**src/rtl/ssd_state_ctrl.sv**
```systemverilog
// Display state controller: debounced next/prev/auto buttons step a user state,
// optional timed auto-advance, and a synchronized alarm that overrides the code.
module ssd_state_ctrl #(
    parameter int unsigned DEBOUNCE    = 20000,
    parameter int unsigned AUTO_PERIOD = 3000000,
    parameter int unsigned NUM_STATES  = 9,
    parameter int unsigned ALARM_STATE = 9
) (
    input  logic       clkus,
    input  logic       rst_n,
    input  logic       btn_next,
    input  logic       btn_prev,
    input  logic       btn_auto,
    input  logic       alarm,
    output logic [3:0] state,
    output logic       auto_on,
    output logic       state_chg
);
    localparam int unsigned CntW = (DEBOUNCE > 1) ? $clog2(DEBOUNCE) : 1;
    localparam int unsigned TmrW = (AUTO_PERIOD > 1) ? $clog2(AUTO_PERIOD) : 1;
    localparam logic [CntW-1:0] DebLast   = CntW'(DEBOUNCE - 1);
    localparam logic [TmrW-1:0] TmrLast   = TmrW'(AUTO_PERIOD - 1);
    localparam logic [3:0]      LastState = 4'(NUM_STATES - 1);
    localparam logic [3:0]      AlarmCode = 4'(ALARM_STATE);

    // Bit order in sync/debounce vectors: 0 next, 1 prev, 2 auto, 3 alarm.
    logic [3:0]      r_s1;
    logic [3:0]      r_s2;
    logic [CntW-1:0] r_deb_cnt [3];
    logic [2:0]      r_stable;
    logic [2:0]      r_press;
    logic            r_alarm_q;
    logic [3:0]      r_cur;
    logic [TmrW-1:0] r_timer;
    logic            r_auto;
    logic [3:0]      r_state;
    logic            r_chg;

    logic            w_alarm_s;
    logic            w_manual;
    logic            w_expire;
    logic [3:0]      w_cur_inc;
    logic [3:0]      w_cur_dec;
    logic [3:0]      w_cur_d;
    logic            w_auto_d;
    logic [TmrW-1:0] w_timer_d;
    logic [3:0]      w_state_d;

    always_ff @(posedge clkus) begin
        if (!rst_n) begin
            r_s1     <= '0;
            r_s2     <= '0;
            r_stable <= '0;
            r_press  <= '0;
            for (int i = 0; i < 3; i++) begin
                r_deb_cnt[i] <= '0;
            end
        end else begin
            r_s1 <= {alarm, btn_auto, btn_prev, btn_next};
            r_s2 <= r_s1;
            for (int i = 0; i < 3; i++) begin
                r_press[i] <= 1'b0;
                if (r_s2[i] == r_stable[i]) begin
                    r_deb_cnt[i] <= '0;
                end else if (r_deb_cnt[i] == DebLast) begin
                    r_deb_cnt[i] <= '0;
                    r_stable[i]  <= r_s2[i];
                    r_press[i]   <= r_s2[i];
                end else begin
                    r_deb_cnt[i] <= r_deb_cnt[i] + CntW'(1);
                end
            end
        end
    end

    assign w_alarm_s = r_s2[3];
    assign w_manual  = r_press[0] | r_press[1];
    // No expiry in the first cycle after alarm exit: the period restarts from zero there.
    assign w_expire  = r_auto && !r_alarm_q && (r_timer == TmrLast);
    assign w_cur_inc = (r_cur == LastState) ? 4'd0 : r_cur + 4'd1;
    assign w_cur_dec = (r_cur == 4'd0) ? LastState : r_cur - 4'd1;

    always_comb begin
        w_cur_d   = r_cur;
        w_auto_d  = r_auto;
        w_timer_d = '0;
        w_state_d = AlarmCode;
        if (!w_alarm_s) begin
            if (r_auto && !w_manual && !r_alarm_q && !w_expire) begin
                w_timer_d = r_timer + TmrW'(1);
            end
            if (r_press[0] && !r_press[1]) begin
                w_cur_d = w_cur_inc;
            end else if (r_press[1] && !r_press[0]) begin
                w_cur_d = w_cur_dec;
            end else if (!w_manual && w_expire) begin
                w_cur_d = w_cur_inc;
            end
            if (r_press[2]) begin
                w_auto_d  = ~r_auto;
                w_timer_d = '0;
            end
            w_state_d = w_cur_d;
        end
    end

    always_ff @(posedge clkus) begin
        if (!rst_n) begin
            r_alarm_q <= 1'b0;
            r_cur     <= '0;
            r_timer   <= '0;
            r_auto    <= 1'b0;
            r_state   <= '0;
            r_chg     <= 1'b0;
        end else begin
            r_alarm_q <= w_alarm_s;
            r_cur     <= w_cur_d;
            r_timer   <= w_timer_d;
            r_auto    <= w_auto_d;
            r_state   <= w_state_d;
            r_chg     <= (w_state_d != r_state);
        end
    end

    assign state     = r_state;
    assign auto_on   = r_auto;
    assign state_chg = r_chg;
endmodule
```
**config.mk**
```make
export PLATFORM = ihp-sg13g2
export DESIGN_NAME = ssd_state_ctrl
export DESIGN_NICKNAME = d
export VERILOG_FILES = /design/src/rtl/ssd_state_ctrl.sv
export SDC_FILE = /design/constraint.sdc
export NUM_CORES = 1
export LEC_CHECK = 0
export ABC_AREA = 1
export BUFFER_PORTS_ARGS = -buffer_cell sg13g2_buf_2
export CAP_MARGIN = 20
export CORE_UTILIZATION = 54
export DETAILED_ROUTE_END_ITERATION = 6
export PLACE_DENSITY = 0.78
export SYNTH_ARGS = -nofsm -noshare
export SYNTH_HDL_FRONTEND = slang
export SYNTH_SLANG_ARGS = --single-unit
export TNS_END_PERCENT = 5
```
**constraint.sdc**
```tcl
create_clock -name clkus -period 1.8 [get_ports clkus]
set_clock_uncertainty 0.05 [all_clocks]
set_input_delay 0.18 -clock clkus [delete_from_list [all_inputs] [get_ports clkus]]
set_output_delay 0.18 -clock clkus [all_outputs]
set_load 0.01 [all_outputs]
```
Word level (Yosys, flattened, before mapping)
Memory sizes are Yosys's and may differ from the RTL's.
Cells that the tools add are included.
{"block": "totals", "reg_bits": 47, "ram_bits": 45, "input_bits": 6, "output_inout_bits": 6, "word_cells": 121, "n_memories": 1}
{"memory": "r_deb_cnt", "words": 3, "width": 15, "read_ports": 3, "rd_clocked_by_memory_dff": 0, "write_ports": 3, "line_no": "29", "rtl": "logic [CntW-1:0] r_deb_cnt [3];"}
{"block": "classes", "add_sub_neg": 6, "eq_ne": 9, "mux": 49, "n_bitwise": 20, "n_reduce_logical": 22}
{"op": "15-bit two-way mux", "count": 9}
{"op": "15-bit by 1-bit adder with 15-bit output (second input constant)", "count": 3}
{"op": "15-bit equality test (second input constant)", "count": 3}
{"op": "1-bit two-way mux", "count": 34}
{"op": "4-bit two-way mux", "count": 6}
{"op": "22-bit by 1-bit adder with 22-bit output (second input constant)", "count": 1}
{"op": "22-bit equality test (second input constant)", "count": 1}
{"op": "1-bit inverter", "count": 10}
{"op": "1-bit OR", "count": 10}
{"op": "3-bit OR reduction", "count": 3}
{"op": "1-bit logical AND", "count": 8}
{"op": "2-bit AND reduction", "count": 4}
{"op": "1-bit zero test", "count": 5}
{"op": "4-bit by 1-bit adder with 4-bit output (second input constant)", "count": 1}
{"op": "4-bit equality test (second input constant)", "count": 1}
{"op": "4-bit zero test", "count": 1}
{"op": "4-bit inequality test", "count": 1}
{"op": "4-bit OR reduction", "count": 1}
{"op": "4-bit by 1-bit subtractor with 4-bit output (second input constant)", "count": 1}
{"op": "1-bit equality test", "count": 3}

Depth between registers and ports, before layout
Gate-level depths: netlist of run 1.
{"block": "logic_depth", "depth_word": 9, "ltp_mapped": 20, "mapped_depth_nobuf": 20}

Worst setup path before layout of run 1
OpenSTA, ideal clock, no wires.
{"block": "synth_path", "path_type": "register -> register", "from": "register r_timer[0]", "to": "register r_timer[21]", "setup_time_ps": 121, "arrival_ps": 1487, "required_ps": 1629, "slack_ps": 142, "path_stages_with_launch": 12, "n_path_buf": 0, "period_less_slack_ps": 1658, "path_cell_list": "dfrbpq_1 -> nand2_2 -> nor3_2 -> nand4_1 -> nor3_2 -> nand4_1 -> nor3_2 -> nand3_1 -> nor3_2 -> nand2_2 -> nand2b_2 -> nor2b_1"}
{"block": "synth_via", "elab_chain_len": 6, "word_cells_on_any_way": 7, "classes_between": "1 x add/sub; 1 x eq/ne; 1 x bitwise; 4 x reduce/logical"}
{"item": "from (decl)", "line_no": "34", "rtl": "logic [TmrW-1:0] r_timer;"}
{"item": "from (signal assigned)", "line_no": "118", "rtl": "r_timer <= w_timer_d;"}
{"item": "parallel branches: the longest is 6 deep, another holds 22-bit by 1-bit adder with 22-bit output"}
Parallel ways; which one is timed is not known.
A chain may end at the register's enable or synchronous reset.

Worst setup path after layout of run 1
Same ends and word-level chain as after synthesis.

==> impl_metrics.ini, run 1 <==
[outcome]
outcome = complete, but fails checks
violations = fanout limit

[synth]
synth_warnings = 1
yosysSeqAreaShare_pct = 59.17
synth.top_cells.by_count = nor2_1 (94), dfrbpq_1 (92), inv_1 (71)
syn_avg_cell_area_um2 = 15.74
synth.most_common_cell = nor2_1
synth_cells = 484
yosysTopAreaCell = dfrbpq_1
synth_area_mm2 = 0.007617
synth_top_cell_area_share_pct = 59.17
ys_top_cells_by_area = dfrbpq_1 (59%), nor2_1 (9.0%), nor3_1 (7.4%), nand2_1 (6.5%), inv_1 (5.1%)
ys_seq_elements = 92
synth_cell_type_count = 26
synth_ff_type = dfrbpq_1

[route]
routedWlPerCell_um = 16.39
wl_metal2_mm = 6.248
ant_nets = 0
num_vias = 3259
top_layer = Metal4
vias_per_cell = 5.100
drt_iter0_markers = 119
drc_errors = 0
routed-wl-metal4_um = 250
drt_wl_total_mm = 10.47
dr.pass1.iters = 6
routed-wl-metal3_mm = 3.972

[floorplan]
rows = 31
die_width_um = 153.8
coreArea_mm2 = 0.01384
ios = 12
die_area_mm2 = 0.02364
start_util_pct = 55.05
die-height_um = 153.8
n_tap_cell = 0

[critical_path]
worst_ep_required_time_ns = 1.96
criticalPathCategory = register to register
worst_setup_path_start_kind = register
cp.arrival_ns = 1.86
worstPathMaxFanout = 4
end_kind = register
r2r_cells = 11

[global_routing]
grt.total_usage_pct = 6.429
grt_overflow_total = 0
grt_max_degree = 17
grt_pass1_vias = 3276
grt_pass1_wl_mm = 17.79
antenna_found_initial = 0

[clocking]
cts.path.max_buffers = 2
cts_sinks = 92
clk_latency_ns = 0.34
cts_buffers = 17
cts-root-buf = buf_4
htree_levels = 4
clk_pin_slew_ns = 0.04
cts_tree = built

[pwr]
leakage_nw = 330.3
p_per_area_mw_per_mm2 = 437.1
comb_power_share_pct = 1.8
power_switching_w = 0.0005413
seq_power_share_pct = 69.3
clkPwrFrac_pct = 28.9
netSwitchingFraction_pct = 13.45
ir_drop_v = 0.009699
p_int_w = 0.003483

[hold_path]
hp-class = register to register
hold_depth = 2

[placed_design]
placed_cell_area_mm2 = 0.008457
gp_congestion = 0.4960
hpwl_mm = 7.809
io_buffer_count = 11
dp.cells = 597

[sta]
slew_viol_final = 0
layout_min_cycle_time_ns = 1.698
setup_viol = 0
rsz0062_at_grt = true
worst_pin_slew_ns = 0.3017
relSlewSlack_pct = 87.97
hold_violations = 0
post-route-period-util_pct = 94.35
fmax_mhz = 588.8
drv_fanout = 1

[layout]
stdcell_area_mm2 = 0.009206
instances_no_fill = 639
fill_cells = 678
area_growth_pct = 20.87
drive_above_1_share_pct = 12.21
nets = 643
diodes = 0

[flow_run]
cap_violations = 0
state kept, by name, indices dropped and copies added, names as in the netlist:
| signal | flops |
|---|---|
| r_timer | 22 |
| r_s2 | 4 |
| state_chg | 1 |
| state | 4 |
| r_press | 3 |
| r_stable | 3 |
| r_s1 | 4 |
| r_deb_cnt | 45 |
| r_cur | 4 |
| r_alarm_q | 1 |
| auto_on | 1 |
cell usage in the layout (no fill, tap or decap), types with 6 or more instances in the layout:
cell      count
inv_2         6
dfrbpq_1     90
nor2b_2      10
buf_8        16
nor2b_1       7
nand2_1      50
nand3_1      12
a21oi_1      12
tiehi        92
buf_2        12
inv_1        70
buf_1        33
nor3_1       62
nand2_2      20
nor2_1       90
o21ai_1       6
nand4_1       8
path summary, 6_finish.rpt:
kind                                 start  slack (ns)     endpoint
worst max register to register  r_timer[0]        0.10  r_timer[21]
worst min register to register     r_s1[3]        0.20      r_s2[3]
worst max-delay path            r_timer[0]        0.10  r_timer[21]
worst min-delay path               r_s1[3]        0.20      r_s2[3]
cell type report:
cell class / instances / area (um^2) / share of cell area [%]
Clock inverter: 4 / 21.77 / 0.2365
Timing Repair Buffer: 50 / 430.0 / 4.671
Multi-Input combinational cell: 312 / 2781 / 30.21
Inverter: 72 / 402.8 / 4.375
Tie cell: 92 / 667.7 / 7.253
Sequential cell: 92 / 4511 / 48.99
Clock buffer: 17 / 391.9 / 4.257
power groups by stage:
stage | logic [W] | registers (W) | clock network, W
final | 0.0000740 | 0.00279 | 0.00116
after detailed placement | 0.0000647 | 0.00282 | 0
after global routing | 0.0000860 | 0.00279 | 0.00127
after floorplan | 0.0000468 | 0.00282 | 0
after global placement | 0.0000623 | 0.00282 | 0
after CTS | 0.0000714 | 0.00279 | 0.00120
metal layers:
metal	track usage (%)	vias up
Metal1	-	1824
Metal4	0.05813	0
Metal3	9.122	61
Metal2	17.57	1374
Metal5	0	-
cell families after synthesis:
| family | after synthesis | share of synthesized area [%] |
|---|---|---|
| DFF | 92 | 59.17 |
| xor gates and xnor gates | 7 | 1.334 |
| and+or+nand+nor | 282 | 30.71 |
| buffers and inverters | 79 | 5.836 |
| AOI/OAI and AO/OA | 23 | 2.858 |
| other | 1 | 0.09528 |
metrics by stage:
step | setup TNS [ns] | power, W | setup WS [ns] | hold WS [ns] | utilization, %
3_3_place_gp | 0 | 0.002881 | 0.1074 | 0.1939 | 61.12
5_1_grt | -0.09918 | 0.004144 | -0.03608 | 0.2158 | 66.54
6_report | 0 | 0.004024 | 0.1017 | 0.2043 | 66.54
3_5_place_dp | -0.1395 | 0.002883 | -0.1118 | 0.1969 | 61.12
4_1_cts | 0 | 0.004057 | 0.008400 | 0.2059 | 64.83
2_1_floorplan | 0 | 0.002865 | 0.1415 | 0.1912 | -
worst max-delay path, stage by stage, from the launching register on:
cell and delay (ns):
dfrbpq_2 0.20, nand2_2 0.07, nor3_2 0.11, nand4_1 0.18, nor3_2 0.13, nand4_1 0.17
nor3_2 0.14, nand3_1 0.14, nor3_2 0.18, nand2_2 0.09, nand2b_2 0.03, nor2b_1 0.09
timing repair:
action | in CTS | in global routing
gates cloned | 0 | 0
setup endpoints to repair | 3 | 16
endpoints found under the hold margin | 8 | 0
setup buffers | 0 | 16
pin swaps | 0 | 9
hold buffers | 5 | 0
gates resized for setup | 5 | 36
No activity file was read; power rests on OpenSTA's default activity.
==> run 2: changes to the inputs <==
Settings changed: CORE_UTILIZATION 54 to 65, GPL_ROUTABILITY_DRIVEN set to 0, PLACE_DENSITY 0.78 to 0.88.
Clock period 1.8 ns to 2.1 ns, I/O delays scaled along.
==> impl_metrics.ini, run 2 (synthesized netlist as in run 1, its figures left out) <==
[outcome]
outcome = complete, but fails checks
violations = fanout limit

[critical_path]
worst_setup_path_start_kind = register
crit_slowest_cell = dfrbpq_1
end_kind = register
reg2reg_from = r_timer[0]
worstPathMaxFanout = 4
worst_ep_required_time_ns = 2.27
cpMostUsedCell = nor3_2
cp.arrival_ns = 2.12
crit_path_cell_trace = nand2_2 -> nor3_2 -> nand4_1 -> buf_2 -> nor3_2 -> nand4_1 -> buf_2 -> nor3_2 -> nand3_1 -> nor3_2 -> nand2_2 -> nand2b_2 -> nor2b_1
crit_buf_inv = 2
path_delay_family = simple AND/OR/NAND/NOR gates
worstSetupStartpoint = r_timer[0]
critical_path.max_stage_delay_ns = 0.20
worst-r2r-setup-slack_ns = 0.15
r2r_cells = 13
reg2reg_to = r_timer[21]
criticalPathCategory = register to register

[flow_run]
cap_violations = 0

[layout]
final_common_cell = nor2_1
mostFrequentLayoutCells = nor2_1 (93), dfrbpq_1 (92), tiehi (92)
reg_top3 = r_deb_cnt: 45 flops, r_timer: 22 flops
area_growth_pct = 17.53
diodes = 0
instances_no_fill = 618
drive_above_1_share_pct = 8.252
max_flop_register = r_deb_cnt
nets = 622
largest_register_ffs = 45
postLayoutCoreUtil_pct = 78.67
stdcell_area_mm2 = 0.008952

[sta]
worst_pin_slew_ns = 0.3551
drv_fanout = 1
post-route-period-util_pct = 92.91
fin_ws_ns = 0.1488
slew_viol_final = 0
hold_violations = 0
setup_viol = 0
fmax_mhz = 512.5
layout_min_cycle_time_ns = 1.951
relSlewSlack_pct = 85.84

[floorplan]
die-height_um = 143.3
die_area_mm2 = 0.02052
ios = 12
die_width_um = 143.3
coreArea_mm2 = 0.01138
start_util_pct = 66.93
rows = 28
n_tap_cell = 0

[route]
routedWlPerCell_um = 17.43
num_vias = 3288
vias_per_cell = 5.320
drt_iter0_markers = 201
drt_wl_total_mm = 10.77
drc_errors = 0
dr.pass1.iters = 4
routed-wl-metal4_um = 535
routed-wl-metal3_mm = 3.956
wl_metal2_mm = 6.239
ant_nets = 0

[clocking]
clk_pin_slew_ns = 0.04
cts_buffers = 17
cts.path.max_buffers = 2
cts_tree = built
cts_sinks = 92
htree_levels = 4
cts-root-buf = buf_4
clk_latency_ns = 0.34

[placed_design]
dp_slack_ns = 0.1062
io_buffer_count = 11
placed_cell_area_mm2 = 0.008393
dp.cells = 588
hpwl_mm = 8.123

[hold_path]
hp-class = input pin to register
hold_start = rst_n
hold_depth = 3
holdPathEnd = r_s2[0]

[global_routing]
antenna_found_initial = 0
grt_pass1_wl_mm = 18.27
grt_overflow_total = 0
grt_max_degree = 17
grt.total_usage_pct = 7.794
grt_pass1_vias = 3275
grt-busiest-layer = Metal2
use_metal3_pct = 10.83
use_metal4_pct = 0
metal2_usage_pct = 21.60

[pwr]
p_per_area_mw_per_mm2 = 385.7
leakage_nw = 196.9
ir_drop_v = 0.004993
totalPowerFinal_w = 0.003453
[run 2: cell type report]
type	instances	area (um^2)
Sequential cell	92	4507
Multi-Input combinational cell	312	2698
Fill cell	456	2428
Tie cell	92	667.7
Inverter	72	393.7
Clock buffer	17	391.9
Timing Repair Buffer	29	272.2
Clock inverter	4	21.77
[run 2: worst max-delay path by stage]
| stage | endpoint | cells after the start |
|---|---|---|
| after floorplan | r_timer[21] | 11 |
| after global placement | r_timer[19] | 10 |
| after detailed placement | r_deb_cnt[1][14] | 20 |
| after CTS | r_deb_cnt[0][14] | 20 |
| after global routing | r_deb_cnt[2][14] | 20 |
| final | r_timer[21] | 13 |
[run 2: where the power goes]
group          internal (W)  switching (W)
clock              0.000580       0.000419
sequential          0.00238     0.00000548
combinational     0.0000192      0.0000442
total               0.00298       0.000469
[run 2: through the flow]
stage	hold slack (ns)	setup TNS, ns
6_report	0.02231	0
5_1_grt	0.004007	-0.05113
4_1_cts	0.01362	0
3_5_place_dp	0.1953	0
3_3_place_gp	0.1935	0
2_1_floorplan	0.1912	0
[run 2: what timing repair did]
item / CTS / global route
setup endpoints to repair: 0 / 9
resized for setup: 0 / 11
setup buffers: 0 / 5
hold endpoints to repair: 4 / 0
hold buffers: 4 / 0
[run 2: layer usage]
layer	vias to the layer above	share of wire, %
Metal1	1784	-
Metal2	1383	58
Metal3	117	37
Metal4	4	5.0
Metal5	-	0.40
[run 2: worst register-to-register path, stage delays in order (launching register included)]
cell and delay [ns]:
dfrbpq_1 0.20, nand2_2 0.08, nor3_2 0.12, nand4_1 0.14, buf_2 0.12, nor3_2 0.12, nand4_1 0.14, buf_2 0.12
nor3_2 0.12, nand3_1 0.18, nor3_2 0.20, nand2_2 0.10, nand2b_2 0.04, nor2b_1 0.08
==> run 3: changes to the inputs <==
Settings changed: PLACE_DENSITY 0.88 to 0.9.
==> impl_metrics.ini, run 3 (synthesized netlist as in run 1, its figures left out) <==
[outcome]
outcome = complete, but fails checks
violations = fanout limit

[placed_design]
placed_cell_area_mm2 = 0.008384
dp_slack_ns = 0.1409
hpwl_mm = 7.975
io_buffer_count = 11

[route]
dr.pass1.iters = 4
drc_errors = 0
routedWlPerCell_um = 17.34
vias_per_cell = 5.313
drt_wl_total_mm = 10.73
drt_iter0_markers = 220
ant_nets = 0
num_vias = 3289

[critical_path]
worst_setup_path_start_kind = register
criticalPathCategory = register to register
end_kind = register
worstPathMaxFanout = 4
worstSetupStartpoint = r_timer[1]
reg2reg_from = r_timer[1]
worst-r2r-setup-slack_ns = 0.20
worst_ep_required_time_ns = 2.26
cp.arrival_ns = 2.06

[layout]
stdcell_area_mm2 = 0.008970
diodes = 0
mostFrequentLayoutCells = nor2_1 (92), dfrbpq_1 (92), tiehi (92)
largest_register_ffs = 45
drive_above_1_share_pct = 7.754
max_flop_register = r_deb_cnt
area_growth_pct = 17.77
nets = 623
reg_top3 = r_deb_cnt: 45 flops, r_timer: 22 flops

[sta]
post-route-period-util_pct = 90.54
hold_violations = 0
drv_fanout = 1
fin_ws_ns = 0.1987
setup_tns_ns = 0
layout_min_cycle_time_ns = 1.901
fmax_mhz = 525.9
relSlewSlack_pct = 87.63
setup_viol = 0
slew_viol_final = 0
rsz0062_at_grt = false
worst_pin_slew_ns = 0.3102

[floorplan]
rows = 28
start_util_pct = 66.93
coreArea_mm2 = 0.01138
n_tap_cell = 0
die-height_um = 143.3
die_area_mm2 = 0.02052
die_width_um = 143.3
ios = 12

[clocking]
htree_levels = 4
clk_latency_ns = 0.33
cts_buffers = 17
cts_tree = built
cts_sinks = 92
cts.path.max_buffers = 2
clk_pin_slew_ns = 0.03
cts-root-buf = buf_4

[global_routing]
grt_pass1_wl_mm = 18.19
grt_overflow_total = 0
grt_pass1_vias = 3270
grt_max_degree = 17
antenna_found_initial = 0
grt.total_usage_pct = 7.735

[pwr]
ir_drop_v = 0.002896
leakage_nw = 200.2
p_per_area_mw_per_mm2 = 384.5

[flow_run]
cap_violations = 0

[hold_path]
hold_start = r_s1[3]
hp-class = register to register
-- run 3: cell count changes in the layout (fill, tap and decap cells not counted), sizes merged --
cell,before,now
buf,42,41
dlygate4sd3,4,6
-- run 3: per-stage QoR --
stage          instances  power (W)  hold slack (ns)  util, %
2_1_floorplan        575   0.002455           0.1912        -
3_5_place_dp         587   0.002470           0.2025    73.68
5_1_grt              619   0.003547           0.2197    78.83
6_report             619   0.003449           0.2105    78.83
3_3_place_gp         587   0.002468           0.1931    73.68
4_1_cts              613   0.003464        0.0002233    78.03
-- run 3: what timing repair did --
item | 4_1_cts | 5_1_grt
setup endpoints to repair | 0 | 8
gates resized for setup | 0 | 10
setup buffers | 0 | 5
hold endpoints to repair | 4 | 2
hold buffers | 5 | 1
-- run 3: per-layer routing --
layer	global-route usage [%]	up-vias	wire, um
Metal1	-	1788	-
Metal2	21.76	1416	6436
Metal3	10.32	83	3950
Metal4	0.2271	2	343
Metal5	0	-	0
-- run 3: final timing paths --
| kind | endpoint | cells past startpoint |
|---|---|---|
| min reg2reg | r_s2[3] | 2 |
| min | r_s2[3] | 2 |
| max | r_timer[21] | 12 |
| max reg2reg | r_timer[21] | 12 |
-- run 3: cell type report --
cell class                 instances  area [um^2]
timing repair buffer              30        293.9
sequential                        92         4507
multi-input combinational        312         2694
clock inverter                     4        21.77
fill                             447         2410
tie                               92        667.7
inverter                          72        393.7
clock buffer                      17        391.9
-- run 3: power by group --
| group | switching [W] | total [W] | internal, W |
|---|---|---|---|
| Combinational | 0.0000449 | 0.0000660 | 0.0000211 |
| Clock | 0.000412 | 0.000992 | 0.000580 |
| Sequential | 0.00000543 | 0.00239 | 0.00239 |
-- run 3: worst max-delay path: stages (launching register included) --
cell      delay [ns]
dfrbpq_1        0.20
nand2_2         0.08
nor3_2          0.12
nand4_1         0.21
nor3_2          0.16
nand4_1         0.15
buf_2           0.12
nor3_2          0.12
nand3_1         0.19
nor3_2          0.16
nand2_2         0.09
nand2b_2        0.04
nor2b_1         0.09
